[src/rtl/ram_arbiter.sv]
// Two-requester round-robin arbiter in front of a synchronous single-port RAM.
// Each access runs IDLE -> ACC -> DONE, so the peak rate is one access every three cycles.
module ram_arbiter #(
  parameter int unsigned ADDR_W = 8,
  parameter int unsigned DATA_W = 16
) (
  input  logic              clock_50_b7a,
  input  logic              reset,
  input  logic              m0_req,
  input  logic              m0_we,
  input  logic [ADDR_W-1:0] m0_addr,
  input  logic [DATA_W-1:0] m0_wdata,
  output logic              m0_ack,
  output logic [DATA_W-1:0] m0_rdata,
  input  logic              m1_req,
  input  logic              m1_we,
  input  logic [ADDR_W-1:0] m1_addr,
  input  logic [DATA_W-1:0] m1_wdata,
  output logic              m1_ack,
  output logic [DATA_W-1:0] m1_rdata,
  output logic [ADDR_W-1:0] ram_addr,
  output logic              ram_we,
  output logic [DATA_W-1:0] ram_wdata,
  input  logic [DATA_W-1:0] ram_rdata,
  output logic              busy
);

  typedef enum logic [1:0] {StIdle, StAcc, StDone} state_e;

  state_e state_q, state_d;
  logic   owner_q;
  logic   last_q;
  logic   any_req;
  logic   winner;

  assign any_req = m0_req | m1_req;
  // On contention the requester not served last wins; otherwise whoever asks.
  assign winner  = (m0_req & m1_req) ? ~last_q : m1_req;

  always_ff @(posedge clock_50_b7a) begin
    if (reset) begin
      state_q <= StIdle;
    end else begin
      state_q <= state_d;
    end
  end

  always_comb begin
    state_d = state_q;
    unique case (state_q)
      StIdle:  if (any_req) state_d = StAcc;
      StAcc:   state_d = StDone;
      StDone:  state_d = StIdle;
      default: state_d = StIdle;
    endcase
  end

  // Operands are latched once at grant; later input changes are ignored.
  always_ff @(posedge clock_50_b7a) begin
    if (reset) begin
      ram_addr  <= '0;
      ram_we    <= 1'b0;
      ram_wdata <= '0;
      owner_q   <= 1'b0;
      last_q    <= 1'b1;
    end else begin
      unique case (state_q)
        StIdle: begin
          if (any_req) begin
            ram_addr  <= winner ? m1_addr  : m0_addr;
            ram_we    <= winner ? m1_we    : m0_we;
            ram_wdata <= winner ? m1_wdata : m0_wdata;
            owner_q   <= winner;
            last_q    <= winner;
          end
        end
        StAcc:   ram_we <= 1'b0;
        StDone:  ram_we <= 1'b0;
        default: ram_we <= 1'b0;
      endcase
    end
  end

  always_comb begin
    busy     = (state_q != StIdle);
    m0_ack   = 1'b0;
    m1_ack   = 1'b0;
    m0_rdata = '0;
    m1_rdata = '0;
    if (state_q == StDone) begin
      if (owner_q) begin
        m1_ack   = 1'b1;
        m1_rdata = ram_rdata;
      end else begin
        m0_ack   = 1'b1;
        m0_rdata = ram_rdata;
      end
    end
  end

endmodule
[config.mk]
export PLATFORM = ihp-sg13g2
export DESIGN_NAME = ram_arbiter
export DESIGN_NICKNAME = d
export VERILOG_FILES = /design/src/rtl/ram_arbiter.sv
export SDC_FILE = /design/constraint.sdc
export NUM_CORES = 1
export LEC_CHECK = 0
export ABC_AREA = 0
export BUFFER_PORTS_ARGS = -buffer_cell sg13g2_buf_2
export CAP_MARGIN = 20
export CORE_MARGIN = 22
export CORE_UTILIZATION = 50
export CTS_BUF_LIST = sg13g2_buf_16
export DETAILED_ROUTE_END_ITERATION = 16
export PLACE_DENSITY_LB_ADDON = 0.15
export SLEW_MARGIN = 10
export SYNTH_ARGS = -nofsm -noshare
export SYNTH_HDL_FRONTEND = slang
export SYNTH_SLANG_ARGS = --single-unit
[constraint.sdc]
create_clock -name clock_50_b7a -period 2.45 [get_ports clock_50_b7a]
set_clock_uncertainty 0.15 [all_clocks]
set_input_delay 0.245 -clock clock_50_b7a [delete_from_list [all_inputs] [get_ports clock_50_b7a]]
set_output_delay 0.245 -clock clock_50_b7a [all_outputs]
set_load 0.01 [all_outputs]
======== Word level (Yosys, flattened, before mapping) ========
Cells that the tools add are included.
word-level totals
  memories ................................ 0
  bits of input ports ..................... 70
  logic and storage cells ................. 31
  ROM bits ................................ 0
  register bits ........................... 29
  output and inout bits ................... 60
  bits in latches ......................... 0
  bits in writable memories ............... 0
operators by class
  add/subtract/negate cells ............... 0
  multiplexer cells ....................... 14
  bitwise gates (word level) .............. 4
  equality and inequality tests ........... 3
  shift-type cells ........................ 0
  divide/modulo/power cells ............... 0
  reduce and logical (&&, ||, !) cells .... 4
  multiply operators ...................... 0
  magnitude comparators ................... 0
operator list
  cell                                                              count
  16-bit two-way mux                                                5
  8-bit two-way mux                                                 1
  1-bit two-way mux                                                 6
  2-bit case mux with 2 select lines                                1
  2-bit by 1-bit == test with 1-bit output (second input constant)  1
  2-bit == test (second input constant)                             1
  2-bit logical NOT                                                 1
  2-bit two-way mux                                                 1
  2-bit != test (second input constant)                             1
  1-bit NOT                                                         2
  2-bit AND reduction                                               1
  2-bit nonzero test                                                1
  2-bit OR reduction                                                1
  1-bit AND                                                         1
  1-bit OR                                                          1

======== Longest topological paths before layout ========
Gate-level depths: netlist of run 1.
  depth after elaboration ................. 3
  depth in mapped cells ................... 6
  gate-level depth less buffers ........... 4

======== Worst setup path after synthesis of run 1 ========
Ideal clock, no wire load.
  kind .................................... register to output
  from .................................... register state_q[1]
  to ...................................... output m0_rdata[10]
  stages on the path, launching flop included .. 5
  path slack .............................. 1.374 ns
  buffers on the path ..................... 1
  data arrival time ....................... 0.681 ns
  data required time ...................... 2.055 ns
  cells stage by stage .................... dfrbpq_1 > inv_1 > nor3_2 > buf_2 > and2_1
on the way
  cells in the longest elaborated chain, start to end .. 2
RTL lines
  what                    RTL line  text
  from (decl)             30        state_e state_q, state_d;
  from (signal assigned)  42        state_q <= StIdle;
  from (signal assigned)  44        state_q <= state_d;
  2-bit == test           90        if (state_q == StDone) begin
  16-bit two-way mux      90
  to (decl)               14        output logic [DATA_W-1:0] m0_rdata,
Every way passes these cells.

======== Final worst setup path of run 1 ========
  from .................................... register state_q[1]
  to ...................................... output m0_rdata[12]
Same word-level chain as after synthesis.

==> flow_summary.ini, run 1 <==
[run_status]
outcome = completed

[clock_network]
clock_latency_ns = 0.15
cts_htree_levels = 3
clock-sinks = 29
numCtsBuffers = 9
root_buffer = buf_16
cts.clk_slew.worst_paths_ns = 0.02
cts_resized = 0
cts_setup_buffers = 0
ctsHoldBuffers = 0
cts_tree = done
clk_path_buf_depth = 2

[power]
p_seq_share_pct = 42.8
power_density_mw_per_mm2 = 317.8
intPower_w = 0.001352
leakagePower_nw = 152.9
p_total_w = 0.001681
switching_share_pct = 19.57
power.switching_w = 0.0003289
clkPwrFrac_pct = 42.5
irDropWorstVdd_uv = 3432
combPwrFrac_pct = 14.7

[die]
tap_cells = 0
dieArea_sq_mm = 0.01695
start_util_pct = 52.01
die_h_um = 130.2
ios = 130
num_rows = 22
die_w_um = 130.2
core_sq_mm = 0.007145

[sta]
drv_slew = 0
finalCritPeriodShare_pct = 61.47
clock.fmax_ghz = 0.6640
hold_viol = 0
fin_setup_tns_ns = 0
slew_headroom_pct = 92.87
whs_ns = 0.09588
rsz0062_at_grt = no
fin_crit_ns = 1.506
finalSetupViolCount = 0
worst_pin_slew_ns = 0.1789
drv_fanout = 0

[yosys]
yosysWarnings = 1
syn_area_sq_mm = 0.003716
yosysSeqAreaShare_pct = 38.23
ys_ff_latch = 29
postSynthAreaPerCell_sq_um = 15.81
synth_cell_types = 25
synthCells = 235

[worst_setup_path]
crit_chain = inv_1 > nor3_2 > buf_1 > buf_1 > and2_1 > buf_2
cp_top_family = buffers and inverters
crit_arrival_ns = 1.11
cpMostUsedCell = buf_1
startpoint_type = flop
critPathSlowestCell = dfrbpq_1
critPathBufInv = 4
crit_required_ns = 2.06
crit_fanout = 8
crit_type = flop to output port
end_kind = output port
slowest_delay_ns = 0.21

[routing]
drc = 0
drt_wl_total_um = 10330
avgViaCountPerCell = 5.368
routedWlPerCell_um = 25.00
wl_metal4_um = 320
first_iter_violations = 140
wl_metal3_um = 4129
wl_metal2_um = 5877
firstDrtPassIters = 4
vias = 2217
final_antenna_net_count = 0

[grt]
antenna_found_initial = 0
grt_max_degree = 9
grt_pass1_wl_um = 15870
grt_pass1_vias = 2297
grtUsageTotal_pct = 8.362
grt_remaining_overflow = 0

[placement]
dp_hpwl_um = 8827
place_congestion = 0.5661
io_buffers = 129

[job]
drv_cap = 0

[min_path]
hp-class = input port to flop

[layout]
area_growth_pct = 42.33
fillers = 361
regArea_sq_mm = 0.001421
drive_above_1_share_pct = 35.11
multi_input_area_sq_mm = 0.001646
diodes = 0
nets = 482
## cell usage after synthesis
| cell | n | area, sq um |
|---|---|---|
| a21oi_1 | 2 | 18.14 |
| a221oi_1 | 48 | 696.7 |
| and2_1 | 57 | 517.1 |
| and3_1 | 1 | 12.70 |
| buf_1 | 1 | 7.258 |
| buf_2 | 5 | 45.36 |
| buf_4 | 5 | 72.58 |
| buf_8 | 15 | 353.8 |
| dfrbpq_1 | 29 | 1421 |
| inv_1 | 26 | 141.5 |
| inv_2 | 3 | 21.77 |
| mux2_1 | 1 | 18.14 |
| nand2_1 | 1 | 7.258 |
| nand2_2 | 1 | 10.89 |
| nand2b_1 | 1 | 9.072 |
| nand2b_2 | 1 | 14.52 |
| nand3_1 | 1 | 9.072 |
| nor2_1 | 3 | 21.77 |
| nor2_2 | 1 | 10.89 |
| nor2b_1 | 2 | 18.14 |
| nor3_1 | 2 | 18.14 |
| nor3_2 | 1 | 16.33 |
| nor4_1 | 1 | 10.89 |
| o21ai_1 | 26 | 235.9 |
| tiehi | 1 | 7.258 |
## logic make-up after synthesis
kind of cell    count (synthesis)  share of synthesized area, %
compound gates                 76                         25.59
simple gates                   73                         18.21
buf+inv                        55                         17.29
flops                          29                         38.23
mux                             1                        0.4883
other cells                     1                        0.1953
## metrics by stage
step / std cells / setup WS, ns / util [%] / cell area, sq um
floorplan: 263 / 1.374 / - / 3919
global placement: 401 / 1.056 / 68.08 / 4864
detailed placement: 401 / 1.009 / 68.08 / 4864
CTS: 413 / 0.9178 / 74.02 / 5289
global route: 413 / 0.7854 / 74.02 / 5289
finish: 413 / 0.9440 / 74.02 / 5289
## power by group through the flow
stage	Combinational (W)	Sequential (W)	Clock (W)
finish	0.000247	0.000720	0.000714
global route	0.000274	0.000724	0.000742
CTS	0.000248	0.000720	0.000723
detailed placement	0.000247	0.000724	0
global placement	0.000243	0.000723	0
floorplan	0.000156	0.000731	0
## worst paths after layout
path / startpoint / endpoint / slack [ns] / cells past startpoint
max: state_q[1]$_SDFFE_PP0P_ / m0_rdata[12] / 0.94 / 6
max reg2reg: state_q[1]$_SDFFE_PP0P_ / ram_addr[7]$_SDFFE_PP0P_ / 1.08 / 7
min: reset / owner_q$_SDFFE_PP0P_ / 0.1 / 2
min reg2reg: ram_wdata[8]$_SDFFE_PP0P_ / ram_wdata[8]$_SDFFE_PP0P_ / 0.15 / 2
## per-layer routing
metal   vias up  GRT usage (%)  part of all wire, %
Metal3       59          12.01                   40
Metal2      963          22.79                   57
Metal4        0              0                  3.1
Metal1     1195              -                    -
Metal5        -              0                    0
## cell type report
class | count | share of cell area, %
clock buffer | 9 | 7.719
timing repair buffer | 164 | 26.93
tie | 29 | 3.979
clock inverter | 3 | 0.3087
inverter | 29 | 3.087
sequential | 29 | 26.86
multi-input combinational | 150 | 31.11
## cell usage in the layout (no fill, tap or decap), drive strengths merged
| cell | count |
|---|---|
| a221oi | 48 |
| and3 | 1 |
| o21ai | 26 |
| mux2 | 1 |
| tiehi | 29 |
| nor2b | 2 |
| nand3 | 1 |
| buf | 173 |
| dfrbpq | 29 |
| inv | 32 |
| nand2 | 2 |
| nor4 | 1 |
| nand2b | 2 |
| and2 | 57 |
| nor2 | 4 |
| nor3 | 3 |
| a21oi | 2 |
## registers in the layout, indices dropped and copies added, names as in the netlist
signal,count
ram_addr,8
state_q,2
ram_we,1
last_q,1
owner_q,1
ram_wdata,16
(Power assumes the default switching activity.)
==> inputs of run 2 (changes only) <==
Settings changed: CORE_UTILIZATION 50 to 42.
Clock period 2.45 ns to 1.3 ns, I/O delays scaled along.
==> flow_summary.ini, run 2 (synthesized netlist as in run 1, its figures left out) <==
[layout]
top_regs = ram_wdata x16, ram_addr x8, state_q x2
largest-register = ram_wdata
area_growth_pct = 46.09
drive_above_1_share_pct = 36.75
design_area_sq_mm = 0.005429
diodes = 0
final_common_cell = buf_2
largest_reg_flops = 16
final_cell_mix = buf_2 (135), and2_1 (57), a221oi_1 (48)
nets = 488

[routing]
firstDrtPassIters = 4
drt_wl_total_um = 11020
vias = 2225
avgViaCountPerCell = 5.310
drc = 0
first_iter_violations = 103
routedWlPerCell_um = 26.30
final_antenna_net_count = 0

[grt]
antenna_found_initial = 0
grtUsageTotal_pct = 7.817
grt_pass1_vias = 2267
grt_max_degree = 9
grt_pass1_wl_um = 16230
grt_remaining_overflow = 0

[sta]
fin_crit_ns = 1.221
fin_setup_tns_ns = 0
whs_ns = 0.009007
rsz0062_at_grt = yes
finalWorstSetupSlack_ns = 0.07859
hold_viol = 0
slew_headroom_pct = 92.95
clock.fmax_ghz = 0.8187
drv_fanout = 0
finalCritPeriodShare_pct = 93.95
worst_pin_slew_ns = 0.1769
finalSetupViolCount = 0
drv_slew = 0

[placement]
io_buffers = 129
dpl_cell_area_sq_mm = 0.004922
place_congestion = 0.5603
dp_hpwl_um = 9157
dp_slack_ns = 0.1146

[worst_setup_path]
crit_arrival_ns = 0.94
crit_fanout = 8
end_kind = output port
crit_required_ns = 1.02
startpoint_type = flop
crit_type = flop to output port

[clock_network]
clk_path_buf_depth = 2
cts_htree_levels = 3
clock_latency_ns = 0.16
cts.clk_slew.worst_paths_ns = 0.02
cts_setup_buffers = 0
cts_tree = done
numCtsBuffers = 9
root_buffer = buf_16
clock-sinks = 29
cts_resized = 0

[die]
die_h_um = 138.1
num_rows = 24
tap_cells = 0
core_sq_mm = 0.008491
ios = 130
die_w_um = 138.1
start_util_pct = 43.76
dieArea_sq_mm = 0.01906

[min_path]
hp-class = input port to flop

[job]
drv_cap = 0

[power]
power_density_mw_per_mm2 = 591.5
irDropWorstVdd_uv = 4684
leakagePower_nw = 228.9

[run_status]
outcome = completed
[run 2: changes by cell type in the layout (fill, tap and decap cells not counted)]
cell / change
buf_8: +2
buf_1: -8
buf_2: +6
buf_4: +1
dlygate4sd3_1: +5
[run 2: worst paths after layout]
path              cells past startpoint  slack, ns                startpoint                        end
setup / recovery                      5       0.08   state_q[0]$_SDFFE_PP0P_                m1_rdata[8]
hold / removal                        3      0.009               m0_wdata[0]  ram_wdata[0]$_SDFFE_PP0P_
hold reg to reg                       2       0.15  ram_addr[2]$_SDFFE_PP0P_   ram_addr[2]$_SDFFE_PP0P_
setup reg to reg                      4       0.12   state_q[1]$_SDFFE_PP0P_   ram_addr[7]$_SDFFE_PP0P_
[run 2: per-layer routing]
layer / wire (um) / global-route usage [%] / part of all wire (%)
Metal3: 4446 / 11.44 / 40
Metal4: 123 / 0 / 1.1
Metal5: 0 / 0 / 0
Metal2: 6449 / 21.05 / 59
[run 2: timing repair]
item,CTS,global route
endpoints found under the setup margin,0,6
hold endpoints to repair,5,0
hold buffers,5,0
[run 2: area by class of cell]
class / instances / area (sq um)
clock inverters: 3 / 16.33
flip-flops and latches: 29 / 1421
repair buffers: 170 / 1564
multi-input cells: 150 / 1646
fillers: 474 / 3063
inverters: 29 / 163.3
tie cells: 29 / 210.5
clock buffers: 9 / 408.2
[run 2: per-stage QoR]
step / total power (W) / instances / utilization [%]
2_1_floorplan: 0.001672 / 263 / -
3_3_place_gp: 0.001840 / 402 / 57.97
3_5_place_dp: 0.001848 / 402 / 57.97
4_1_cts: 0.003229 / 419 / 63.93
5_1_grt: 0.003314 / 419 / 63.93
6_report: 0.003211 / 419 / 63.93
[run 2: worst max-delay path, stage by stage, from the launching register on]
cell and delay (ns):
dfrbpq_1 0.19, inv_1 0.05, and3_1 0.17, buf_1 0.16, and2_1 0.12, buf_2 0.09
[run 2: where the power goes]
group	internal [W]	switching (W)
sequential	0.00133	0.0000315
clock	0.00101	0.000352
combinational	0.000233	0.000260
